$ cat config.mk
export PLATFORM = ihp-sg13g2
export DESIGN_NAME = song_play_ctrl
export DESIGN_NICKNAME = d
export VERILOG_FILES = /design/src/rtl/song_play_ctrl.sv
export SDC_FILE = /design/constraint.sdc
export NUM_CORES = 1
export LEC_CHECK = 0
export ABC_AREA = 1
export BUFFER_PORTS_ARGS = -buffer_cell sg13g2_buf_2
export CAP_MARGIN = 20
export CORE_ASPECT_RATIO = 2
export CORE_MARGIN = 20
export CORE_UTILIZATION = 40
export DETAILED_ROUTE_END_ITERATION = 10
export PLACE_DENSITY = 0.59
export SLEW_MARGIN = 5
export SYNTH_ARGS = -nofsm -noshare
export SYNTH_HDL_FRONTEND = slang
export SYNTH_SLANG_ARGS = --single-unit
$ cat constraint.sdc
create_clock -name clk -period 1.95 [get_ports clk]
set_clock_uncertainty 0.15 [all_clocks]
set_input_delay 0.195 -clock clk [delete_from_list [all_inputs] [get_ports clk]]
set_output_delay 0.195 -clock clk [all_outputs]
set_load 0.02 [all_outputs]
$ cat src/rtl/song_play_ctrl.sv
// Electric-piano playback controller: sequences four song players, paces them with a beat strobe,
// and merges the selected song note with the live key. Optional macro: SONG_AUTO_ADVANCE_EN.
module song_play_ctrl #(
  parameter int         CLK_HZ     = 50000000,
  parameter int         BEAT_HZ    = 8,
  parameter int         SONG_BEATS = 576,
  parameter logic [4:0] REST_CODE  = 5'd0
) (
  input  logic       clk,
  input  logic       rst,
  input  logic [4:0] key_note,
  input  logic       btn_play,
  input  logic       btn_next,
  input  logic       btn_stop,
  input  logic [4:0] song_data0,
  input  logic [4:0] song_data1,
  input  logic [4:0] song_data2,
  input  logic [4:0] song_data3,
  output logic [3:0] song_en,
  output logic       beat_tick,
  output logic [1:0] song_sel,
  output logic [4:0] note_out,
  output logic       note_src,
  output logic       playing
);

  localparam int DIV_RAW = CLK_HZ / BEAT_HZ;
  localparam int DIV     = (DIV_RAW < 2) ? 2 : DIV_RAW;
  localparam int DIV_W   = $clog2(DIV);
  localparam logic [DIV_W-1:0] DIV_LAST = DIV_W'(DIV - 1);

  typedef enum logic [1:0] {S_IDLE, S_SWITCH, S_PLAY, S_PAUSE} state_t;

  state_t           state;
  logic [DIV_W-1:0] div_cnt;
  logic             key_held;
  logic             div_run;
  logic [4:0]       song_note;

  function automatic logic [3:0] onehot(input logic [1:0] sel);
    onehot = 4'b0001 << sel;
  endfunction

  assign key_held  = (key_note != REST_CODE);
  // A held key freezes the song in place, so the divider only runs while flushing or playing unobstructed.
  assign div_run   = (state == S_SWITCH) || ((state == S_PLAY) && !key_held);
  assign beat_tick = div_run && (div_cnt == DIV_LAST);

  always_comb begin
    song_note = song_data0;
    case (song_sel)
      2'd0:    song_note = song_data0;
      2'd1:    song_note = song_data1;
      2'd2:    song_note = song_data2;
      default: song_note = song_data3;
    endcase
  end

`ifdef SONG_AUTO_ADVANCE_EN
  localparam int BCNT_W = $clog2(SONG_BEATS + 1);
  localparam logic [BCNT_W-1:0] BEATS_LAST = BCNT_W'(SONG_BEATS);

  logic [BCNT_W-1:0] beat_cnt;
  logic [BCNT_W-1:0] beat_inc;

  assign beat_inc = beat_cnt + 1'b1;
`endif

  always_ff @(posedge clk or posedge rst) begin
    if (rst) begin
      state    <= S_IDLE;
      song_sel <= 2'd0;
      song_en  <= 4'd0;
      playing  <= 1'b0;
      div_cnt  <= '0;
      note_out <= REST_CODE;
      note_src <= 1'b0;
`ifdef SONG_AUTO_ADVANCE_EN
      beat_cnt <= '0;
`endif
    end else begin
      if (div_run)
        div_cnt <= beat_tick ? '0 : div_cnt + 1'b1;

      if (key_held) begin
        note_out <= key_note;
        note_src <= 1'b0;
      end else if (state == S_PLAY) begin
        note_out <= song_note;
        note_src <= 1'b1;
      end else begin
        note_out <= REST_CODE;
        note_src <= 1'b0;
      end

      case (state)
        S_IDLE: begin
          if (!btn_stop) begin
            if (btn_next) begin
              song_sel <= song_sel + 2'd1;
            end else if (btn_play) begin
              state   <= S_SWITCH;
              div_cnt <= '0;
            end
          end
        end

        S_SWITCH: begin
          if (btn_stop) begin
            state <= S_IDLE;
          end else if (btn_next) begin
            song_sel <= song_sel + 2'd1;
            div_cnt  <= '0;
          end else if (beat_tick) begin
            state   <= S_PLAY;
            song_en <= onehot(song_sel);
            playing <= 1'b1;
          end
        end

        S_PLAY: begin
          if (btn_stop) begin
            state   <= S_IDLE;
            song_en <= 4'd0;
            playing <= 1'b0;
`ifdef SONG_AUTO_ADVANCE_EN
            beat_cnt <= '0;
`endif
          end else if (btn_next) begin
            state    <= S_SWITCH;
            song_sel <= song_sel + 2'd1;
            song_en  <= 4'd0;
            playing  <= 1'b0;
            div_cnt  <= '0;
`ifdef SONG_AUTO_ADVANCE_EN
            beat_cnt <= '0;
`endif
          end else if (btn_play) begin
            state   <= S_PAUSE;
            playing <= 1'b0;
`ifdef SONG_AUTO_ADVANCE_EN
            // The players still see this tick; count it unless it would complete the song while pausing.
            if (beat_tick && (beat_inc != BEATS_LAST))
              beat_cnt <= beat_inc;
`endif
          end
`ifdef SONG_AUTO_ADVANCE_EN
          else if (beat_tick) begin
            if (beat_inc == BEATS_LAST) begin
              state    <= S_SWITCH;
              song_sel <= song_sel + 2'd1;
              song_en  <= 4'd0;
              playing  <= 1'b0;
              div_cnt  <= '0;
              beat_cnt <= '0;
            end else begin
              beat_cnt <= beat_inc;
            end
          end
`endif
        end

        S_PAUSE: begin
          if (btn_stop) begin
            state   <= S_IDLE;
            song_en <= 4'd0;
`ifdef SONG_AUTO_ADVANCE_EN
            beat_cnt <= '0;
`endif
          end else if (btn_next) begin
            state    <= S_SWITCH;
            song_sel <= song_sel + 2'd1;
            song_en  <= 4'd0;
            div_cnt  <= '0;
`ifdef SONG_AUTO_ADVANCE_EN
            beat_cnt <= '0;
`endif
          end else if (btn_play) begin
            state   <= S_PLAY;
            playing <= 1'b1;
          end
        end

        default: begin
          state   <= S_IDLE;
          song_en <= 4'd0;
          playing <= 1'b0;
        end
      endcase
    end
  end

endmodule

$ cat ihp-sg13g2_excerpts/config.mk
# Excerpt of ihp-sg13g2/config.mk
# A value set with ?= is a default, which the design's own settings replace.
export DONT_USE_CELLS += \
sg13g2_lgcp_1 \
sg13g2_sighold \
sg13g2_slgcp_1 \
sg13g2_dfrbp_2
export MIN_ROUTING_LAYER    ?= Metal2
export MAX_ROUTING_LAYER    ?= Metal5
$ cat ihp-sg13g2_excerpts/tech.lef
# Excerpt of ihp-sg13g2/lef/sg13g2_tech.lef
LAYER Metal2
  TYPE ROUTING ;
  DIRECTION VERTICAL ;
  PITCH 0.48 ;
  WIDTH 0.20 ;
END Metal2
LAYER Metal3
  TYPE ROUTING ;
  DIRECTION HORIZONTAL ;
  PITCH 0.42 ;
  WIDTH 0.20 ;
END Metal3
LAYER Metal4
  TYPE ROUTING ;
  DIRECTION VERTICAL ;
  PITCH 0.48 ;
  WIDTH 0.20 ;
END Metal4
LAYER Metal5
  TYPE ROUTING ;
  DIRECTION HORIZONTAL ;
  PITCH 0.42 ;
  WIDTH 0.20 ;
END Metal5
# Excerpt of ihp-sg13g2/lef/sg13g2_stdcell.lef
SITE CoreSite
  CLASS CORE ;
  SIZE 0.48 BY 3.78 ;
END CoreSite
$ cat ihp-sg13g2_excerpts/setRC.tcl
# Excerpt of ihp-sg13g2/setRC.tcl
# kohm/um and pF/um, for estimates until the routed wires are extracted.
set_layer_rc -layer Metal2 -resistance 2.53519E-03 -capacitance 1.69121E-04
set_layer_rc -layer Metal3 -resistance 1.54329E-03 -capacitance 1.82832E-04
set_layer_rc -layer Metal4 -resistance 6.31424E-04 -capacitance 1.66454E-04
set_layer_rc -layer Metal5 -resistance 6.84051E-04 -capacitance 8.57431E-05
set_wire_rc -signal -resistance 2.07259E-03 -capacitance 1.73072E-04
set_wire_rc -clock -resistance 2.48603E-03 -capacitance 1.44812E-04
$ cat ihp-sg13g2_excerpts/cells.lib
/* Excerpt of the cell library that the flow read, with its values unchanged. It holds, for a
   selection of cell families, the type with the most total area after synthesis. Some cells of the
   worst setup path after layout are included. Some of that path's arcs have their delay table, with
   only the index points near the path's slews and loads. Other cells, attributes and tables are
   omitted. */
/* ihp-sg13g2/lib/sg13g2_stdcell_typ_1p20V_25C.lib */
library (sg13g2_stdcell_typ_1p20V_25C) {
  delay_model : table_lookup;
  capacitive_load_unit (1,pf);
  leakage_power_unit : "1pW";
  time_unit : "1ns";
  voltage_unit : "1V";
  nom_temperature : 25;
  nom_voltage : 1.2;
  operating_conditions (sg13g2_stdcell_typ_1p20V_25C) {
    process : 1;
    temperature : 25;
    voltage : 1.2;
  }
  lu_table_template (TIMING_DELAY_7x7ds1) {
    variable_1 : input_net_transition;
    variable_2 : total_output_net_capacitance;
  }
  cell (sg13g2_buf_2) {
    area : 9.072;
    pin (X) {
      direction : "output";
      function : "A";
      max_capacitance : 0.6;
      timing () {
        related_pin : "A";
        timing_sense : positive_unate;
        timing_type : combinational;
        cell_fall (TIMING_DELAY_7x7ds1) {
          index_1 ("0.0186, 0.0966");
          index_2 ("0.001, 0.0468, 0.078");
          values ( \
            "0.0610477, 0.122568, 0.157706", \
            "0.0973287, 0.160149, 0.195372" \
          );
        }
      }
    }
    pin (A) {
      direction : "input";
      capacitance : 0.00261926;
    }
  }
  cell (sg13g2_dfrbpq_1) {
    area : 48.9888;
    cell_leakage_power : 510.516;
    pin (Q) {
      direction : "output";
      function : "IQ";
      max_capacitance : 0.3;
    }
    pin (CLK) {
      direction : "input";
      capacitance : 0.00276968;
    }
    pin (D) {
      direction : "input";
      capacitance : 0.00141962;
    }
    pin (RESET_B) {
      direction : "input";
      capacitance : 0.00508666;
    }
    ff (IQ,IQN) {
      clear : "RESET_B'";
      clocked_on : "CLK";
      next_state : "D";
    }
  }
  cell (sg13g2_dlygate4sd3_1) {
    area : 16.3296;
    pin (X) {
      direction : "output";
      function : "A";
      max_capacitance : 0.3;
      timing () {
        related_pin : "A";
        timing_sense : positive_unate;
        timing_type : combinational;
        cell_fall (TIMING_DELAY_7x7ds1) {
          index_1 ("0.0186, 0.0966, 0.174");
          index_2 ("0.001, 0.0234");
          values ( \
            "0.35893, 0.437052", \
            "0.402075, 0.480173", \
            "0.438218, 0.516379" \
          );
        }
      }
    }
    pin (A) {
      direction : "input";
      capacitance : 0.00150175;
    }
  }
  cell (sg13g2_inv_1) {
    area : 5.4432;
    cell_leakage_power : 63.0032;
    pin (Y) {
      direction : "output";
      function : "!(A)";
      max_capacitance : 0.3;
    }
    pin (A) {
      direction : "input";
      capacitance : 0.00286745;
    }
  }
  cell (sg13g2_nand2_1) {
    area : 7.2576;
    cell_leakage_power : 81.2456;
    pin (Y) {
      direction : "output";
      function : "!(A*B)";
      max_capacitance : 0.3;
    }
    pin (A) {
      direction : "input";
      capacitance : 0.00288593;
    }
    pin (B) {
      direction : "input";
      capacitance : 0.00297812;
    }
  }
  cell (sg13g2_nand2_2) {
    area : 10.8864;
    pin (Y) {
      direction : "output";
      function : "!(A*B)";
      max_capacitance : 0.6;
      timing () {
        related_pin : "A";
        timing_sense : negative_unate;
        timing_type : combinational;
        cell_rise (TIMING_DELAY_7x7ds1) {
          index_1 ("0.0186, 0.0966");
          index_2 ("0.001, 0.0468");
          values ( \
            "0.0204448, 0.0866931", \
            "0.0389719, 0.129352" \
          );
        }
      }
    }
    pin (A) {
      direction : "input";
      capacitance : 0.00559162;
    }
    pin (B) {
      direction : "input";
      capacitance : 0.00571313;
    }
  }
  cell (sg13g2_nor2_1) {
    area : 7.2576;
    cell_leakage_power : 82.9235;
    pin (Y) {
      direction : "output";
      function : "!(A+B)";
      max_capacitance : 0.3;
    }
    pin (A) {
      direction : "input";
      capacitance : 0.00304068;
    }
    pin (B) {
      direction : "input";
      capacitance : 0.00291906;
    }
  }
  cell (sg13g2_nor2b_2) {
    area : 12.7008;
    pin (Y) {
      direction : "output";
      function : "!(A+!B_N)";
      max_capacitance : 0.6;
      timing () {
        related_pin : "B_N";
        timing_sense : positive_unate;
        timing_type : combinational;
        cell_rise (TIMING_DELAY_7x7ds1) {
          index_1 ("0.0186, 0.0966, 0.174");
          index_2 ("0.001, 0.0468, 0.078");
          values ( \
            "0.0785573, 0.213982, 0.30378", \
            "0.116584, 0.252127, 0.34221", \
            "0.14183, 0.278166, 0.368214" \
          );
        }
      }
    }
    pin (A) {
      direction : "input";
      capacitance : 0.00567165;
    }
    pin (B_N) {
      direction : "input";
      capacitance : 0.00268047;
    }
  }
}
After elaboration in Yosys (flattened, before gate mapping):

Index checks and enable logic that the tools add are counted.

* equal/unequal tests: 22
* add/subtract/negate cells: 2
* shift operators: 1
* multiplexer cells: 45
* reduce and logical (&&, ||, !) cells: 16

Operator list (count)
* $mux 23: 7
* $pmux 23 s2: 1
* $mux 2: 15
* $add 23x1->23 const B: 1
* $eq 23x23->1 const B: 1
* $mux 4: 5
* $ne 2x2->1 const B: 10
* $pmux 5 s3: 1
* $mux 1: 11
* $mux 5: 2
* $ne 4x4->1 const B: 2
* $pmux 2 s4: 1
* $pmux 4 s2: 1
* $reduce_and 8->1: 1
* $reduce_and 7->1: 1
* $eq 2x2->1 const B: 3
* $ne 3x3->1 const B: 2
* $reduce_and 5->1: 1
* $reduce_bool 5->1: 1
* $eq 2x1->1 const B: 2
* $logic_not 2->1: 2
* $reduce_or 4->1: 1
* $shl 1x2->4 const A: 1
* $ne 3x1->1 const B: 1
* other kinds (11): 12

* register bits after elaboration: 38

Depth between registers and ports, before layout:

* word-level depth: 11
* depth in mapped cells: 13

Worst setup path after synthesis:

No wires, ideal clock.

* kind: flip-flop to flip-flop
* start point: reg state[1]
* end point: reg div_cnt[20]
* library setup time: 0.119 ns
* stages on the path, launching flop included: 12
* data arrival time: 1.376 ns
* period minus slack after synthesis: 1.645 ns
* path slack: 0.305 ns
* path through: dfrbpq_1 -> nand2_2 -> nor2_2 -> nand2_2 -> nand2_2 -> nand4_1 -> nor3_2 -> nand4_1 -> nor3_2 -> and2_1 -> nor2_1 -> nor2_2

* word-level cells in the longest chain between the ends: 10
* elaborated cells on any way between the ends: 16
* those cells by class: eq/ne: 3; mux: 8; reduce/logical: 5

RTL lines
* start, declared: line 34 `state_t state;`
* start signal, assigned: line 71 `state <= S_IDLE;`
* start signal, assigned: line 102 `state <= S_SWITCH;`
* start signal, assigned: line 110 `state <= S_IDLE;`
* $eq 2x2->1: line 46, 96
* $logic_and 1x1->1: line 46 `assign div_run = (state == S_SWITCH) || ((state == S_PLAY) && !key_held);`
* $logic_or 1x1->1: line 46
* $logic_and 1x1->1: line 47 `assign beat_tick = div_run && (div_cnt == DIV_LAST);`
* $mux 23: line 83 `div_cnt <= beat_tick ? '0 : div_cnt + 1'b1;`
* $mux 23: line 82 `if (div_run)`
* $mux 23: line 101 `end else if (btn_play) begin`
* $mux 23: line 99 `if (btn_next) begin`
* $mux 23: line 98 `if (!btn_stop) begin`
* $pmux 23 s2 (*): line 96 `case (state)`
* end signal, assigned: line 83
* end, declared: line 35 `logic [DIV_W-1:0] div_cnt;`

Mark *: on every way between the ends. The rest lies on a longest branch, timed or not.
A chain may end at the register's enable or synchronous reset.

Final worst setup path:

* start point: in key_note[3]
* end point: reg div_cnt[22]

* word-level cells in the longest chain between the ends: 11
* elaborated cells on any way between the ends: 13
* those cells by class: mux: 8; reduce/logical: 5

RTL lines
* start, declared: line 11 `input logic [4:0] key_note,`
* $reduce_bool 5->1 (*): line 44 `assign key_held = (key_note != REST_CODE);`
* $logic_not 1->1 (*): line 46
* $logic_and 1x1->1 (*): line 46
* $logic_or 1x1->1 (*): line 46
* $logic_and 1x1->1: line 47
* $mux 23: line 83
* $mux 23 (*): line 82
* $mux 23: line 101
* $mux 23: line 99
* $mux 23: line 98
* $pmux 23 s2 (*): line 96

Marks and branches as above.

Cells and area after synthesis, for the excerpt's cell types:

Cells by type
* dfrbpq_1: count 38, area 1861.6 µm²
* nor2_1: count 34, area 246.8 µm²
* nand2_1: count 24, area 174.2 µm²
* inv_1: count 29, area 157.9 µm²
* nand2_2: count 4, area 43.5 µm²
* buf_2: count 1, area 9.1 µm²
* types not in the excerpt (18): count 94, area 930.4 µm²
* all cells: count 224, area 3423.4 µm²

Cell delays on the worst setup path of the routed design:

Extracted parasitics: loads include the wires, and delays are computed at the effective capacitance, not at the whole load.

* kind: input port to flip-flop
* input arrival: 0.1950 ns

Arc by arc
* dlygate4sd3_1: pins A->X, edges fall->fall, input wire delay 0.0000 ns, input slew 0.0001 ns, load capacitance 0.0045 pF, arc delay 0.3608 ns, arrival at the output 0.5559 ns
* buf_2: pins A->X, edges fall->fall, input wire delay 0.0000 ns, input slew 0.0410 ns, load capacitance 0.0114 pF, arc delay 0.0854 ns, arrival at the output 0.6414 ns
* nor3_2: pins C->Y, edges fall->rise, input wire delay 0.0001 ns, input slew 0.0303 ns, load capacitance 0.0182 pF, arc delay 0.1276 ns, arrival at the output 0.7690 ns
* nand2_2: pins A->Y, edges rise->fall, input wire delay 0.0005 ns, input slew 0.1458 ns, load capacitance 0.0096 pF, arc delay 0.0819 ns, arrival at the output 0.8514 ns
* nand2_2: pins A->Y, edges fall->rise, input wire delay 0.0001 ns, input slew 0.0597 ns, load capacitance 0.0076 pF, arc delay 0.0416 ns, arrival at the output 0.8932 ns
* nand4_1: pins A->Y, edges rise->fall, input wire delay 0.0001 ns, input slew 0.0338 ns, load capacitance 0.0064 pF, arc delay 0.1054 ns, arrival at the output 0.9987 ns
* buf_1: pins A->X, edges fall->fall, input wire delay 0.0000 ns, input slew 0.1063 ns, load capacitance 0.0083 pF, arc delay 0.1064 ns, arrival at the output 1.1051 ns
* nor3_2: pins B->Y, edges fall->rise, input wire delay 0.0001 ns, input slew 0.0367 ns, load capacitance 0.0083 pF, arc delay 0.1033 ns, arrival at the output 1.2085 ns
* nand4_1: pins A->Y, edges rise->fall, input wire delay 0.0001 ns, input slew 0.0946 ns, load capacitance 0.0034 pF, arc delay 0.1022 ns, arrival at the output 1.3108 ns
* buf_2: pins A->X, edges fall->fall, input wire delay 0.0000 ns, input slew 0.0843 ns, load capacitance 0.0131 pF, arc delay 0.1081 ns, arrival at the output 1.4190 ns
* nor3_2: pins B->Y, edges fall->rise, input wire delay 0.0001 ns, input slew 0.0339 ns, load capacitance 0.0107 pF, arc delay 0.1131 ns, arrival at the output 1.5321 ns
* buf_8: pins A->X, edges rise->rise, input wire delay 0.0002 ns, input slew 0.1067 ns, load capacitance 0.0278 pF, arc delay 0.1075 ns, arrival at the output 1.6398 ns
* nand2_2: pins A->Y, edges rise->fall, input wire delay 0.0004 ns, input slew 0.0306 ns, load capacitance 0.0111 pF, arc delay 0.0538 ns, arrival at the output 1.6940 ns
* nand2b_2: pins B->Y, edges fall->rise, input wire delay 0.0001 ns, input slew 0.0519 ns, load capacitance 0.0031 pF, arc delay 0.0316 ns, arrival at the output 1.7257 ns
* nor2b_2: pins B_N->Y, edges rise->rise, input wire delay 0.0000 ns, input slew 0.0259 ns, load capacitance 0.0034 pF, arc delay 0.0892 ns, arrival at the output 1.8149 ns

* data arrival time: 1.8149 ns
* required time: 1.9061 ns
* path slack: 0.0912 ns

==> flow_metrics.tcl <==
set metrics [dict create \
    routed_via_density 5.678 \
    outcome "completed" \
    yosys-top-cells-count "dfrbpq_1, nor2_1, inv_1" \
    syn_to_final_growth_pct 23.74 \
    placed_cells 287 \
    wl_metal2_um 4143 \
    yosys_register_bits 38 \
    syn_area_per_cell_um2 15.28 \
    clock_sinks 38 \
    wl_per_cell_um 23.30 \
    fin_cells 307 \
    num_vias 1743 \
    clk_pin_slew_worst_paths_ns 0.04 \
    drc 0 \
    setup-tns-final_ns 0 \
    power.share.switching_pct 26.11 \
    cts_max_level 3 \
    power_frac_clock_pct 16.6 \
    numCtsBuffers 9 \
    start_util_pct 42.36 \
    grt_pass1_wl_um 11170 \
    worst_slew_pin_slew_ns 0.2979 \
    synthMostInstantiatedCell "dfrbpq_1" \
    drv_slew 0 \
    cts_buffer_depth 2 \
    crit_path_end_kind "register" \
    fp.dieW_um 105.4 \
    post-route-period-util_pct 95.33 \
    fp.dieH_um 170.8 \
    peakVddDrop_uv 5860 \
    syn_area_mm2 0.003424 \
    worst-path-buf-inv 5 \
    port_buffers 43 \
    route.metal3.wl_um 2587 \
    grt_pass1_vias 1737 \
    io_pins 44 \
    row_count 33 \
    timing_hold_violations_final 0 \
    antenna_left 0 \
    synth_ff_type "dfrbpq_1" \
    drt_iter0_markers 120 \
    drt-pass1-iter-count 4 \
    synth.area.top_cells "dfrbpq_1, nor2_1, nand2_1" \
    post-route-min-period_ns 1.859 \
    ys_types 24 \
    powerDensity_mw_per_mm2 496.2 \
    num-nets-final 337 \
    drive_gt1_share_pct 22.80 \
    antennaDiodeCount 0 \
    hpwl_um 5756 \
    final_area_mm2 0.004237 \
    nFillCells 479 \
    cts_tree "done" \
    grtUsageTotal_pct 6.017 \
    metal4_length_um 423 \
    post-place-ws_ns 0.1499 \
    cp.arrival_ns 1.81 \
    relSlewSlack_pct 88.12 \
    drv_fanout 0 \
    overflow 0 \
    utilization_pct 52.41 \
    dpl_cell_area_mm2 0.003977 \
    slowest_stage "dlygate4sd3_1" \
    cp.required_ns 1.91 \
    yosysTopAreaCellShare_pct 54.38 \
    crit_type "input port to register" \
    drv_cap 0 \
    antenna_found_initial 0 \
    syn_nets 254 \
    hold_path.class "input port to register" \
    dieArea_mm2 0.01801 \
    routed_wl_um 7154 \
    synth_top_area_cell "dfrbpq_1" \
    fin_ws_ns 0.09116 \
    yosysSeqAreaShare_pct 54.38 \
    synth_cells 224 \
    core_mm2 0.008083 \
    crit_chain "dlygate4sd3_1, buf_2, nor3_2, nand2_2, nand2_2, nand4_1, buf_1, nor3_2, nand4_1, buf_2, nor3_2, buf_8, nand2_2, nand2b_2, nor2b_2" \
    grt_max_degree 9 \
    setup_viol 0 \
    root_buffer "buf_4" \
    worst_setup_path_start_kind "input port" \
    combPwrFrac_pct 24.3 \
    fmax_mhz 538.0 \
    cp_top_family "simple AND/OR/NAND/NOR gates" \
    p_int_mw 1.553 \
    clkLatencyLatePin_ns 0.22 \
    net-switching-power_uw 548.8 \
    pwr-share-seq_pct 59.1 \
    cp_max_fo 6 \
    tap_cells 0 \
    leakage_nw 258.5 \
    globalplace.congestion 0.5593 \
    crit_path_max_incr_delay_ns 0.36 \
    yosys_warnings 1 \
]
==> state kept, by name, summed over array words and instances, names as in the netlist <==
register / cells
div_cnt: 23
note_out: 5
note_src: 1
playing: 1
song_en: 4
song_sel: 2
state: 2
==> cell type report <==
| type | count | area (um2) | share of cell area [%] |
|---|---|---|---|
| timing repair buffer | 73 | 662.3 | 15.63 |
| inverter | 30 | 170.6 | 4.026 |
| multi-input combinational | 155 | 1401 | 33.06 |
| clock inverter | 2 | 10.89 | 0.2570 |
| clock buffer | 9 | 130.6 | 3.084 |
| sequential | 38 | 1862 | 43.94 |
==> what timing repair did <==
item | CTS | global route
endpoints found under the setup margin | 0 | 20
endpoints found under the hold margin | 4 | 0
resized for setup | 0 | 5
hold buffers | 4 | 0
setup buffers | 0 | 6
==> power groups by stage <==
stage          logic [mW]  clock network (mW)  registers [mW]
6_report            0.511               0.349            1.24
5_1_grt             0.572               0.387            1.25
4_1_cts             0.502               0.361            1.24
3_5_place_dp        0.495                   0            1.25
3_3_place_gp        0.496                   0            1.25
2_1_floorplan       0.279                   0            1.28
==> per-layer routing <==
| layer | up-vias | share of wire [%] | track usage (%) |
|---|---|---|---|
| Metal1 | 944 | - | - |
| Metal2 | 743 | 58 | 17.37 |
| Metal3 | 56 | 36 | 7.642 |
| Metal4 | 0 | 5.9 | 0.3830 |
| Metal5 | - | 0 | 0 |
==> cells in the final DEF, fill, tap and decap left out, types with 3 or more instances in the layout <==
cell type	instances
a21o_1	3
a21oi_1	6
a22oi_1	11
and2_1	3
buf_1	24
buf_2	44
buf_4	9
dfrbpq_1	38
dlygate4sd3_1	4
inv_1	30
nand2_1	23
nand2_2	5
nand2b_1	3
nand3_1	11
nand4_1	3
nor2_1	34
nor2_2	3
nor2b_1	6
nor3_1	16
nor3_2	3
nor4_1	3
o21ai_1	16
==> kinds of logic (layout without fill, tap and decap cells) <==
| family | after synthesis | after routing | share of synthesized area [%] |
|---|---|---|---|
| flip-flops | 38 | 38 | 54.38 |
| buffers and inverters | 31 | 114 | 5.194 |
| XOR/XNOR | 1 | 1 | 0.4240 |
| AO/OA/AOI/OAI | 36 | 36 | 10.43 |
| AND/OR/NAND/NOR | 118 | 118 | 29.57 |
==> final timing paths <==
path,to,depth (start not counted),slack [ns],from
worst max-delay path,div_cnt[22]$_DFF_PP0_,15,0.09,key_note[3]
worst min-delay path,note_out[0]$_DFF_PP0_,3,0.02,key_note[0]
worst max register to register,div_cnt[22]$_DFF_PP0_,15,0.21,state[0]$_DFFE_PP0P_
worst min register to register,div_cnt[18]$_DFF_PP0_,2,0.14,div_cnt[18]$_DFF_PP0_
max in group asynchronous,note_out[4]$_DFF_PP0_,4,1.00,rst
min in group asynchronous,song_sel[0]$_DFFE_PP0P_,2,0.10,rst
==> per-stage QoR <==
step / total power, mW / hold WS, ns
after floorplan: 1.557 / 0.1146
after global placement: 1.748 / 0.1280
after detailed placement: 1.749 / 0.1344
after CTS: 2.104 / 0.006097
after global routing: 2.209 / 0.02934
final: 2.102 / 0.02295
==> worst min-delay path: cells and delay by family <==
family                 cells  cell delay, ns
buffers and inverters      2            0.09
and+or+nand+nor            1            0.04
Power figures use the tool's default switching activity.
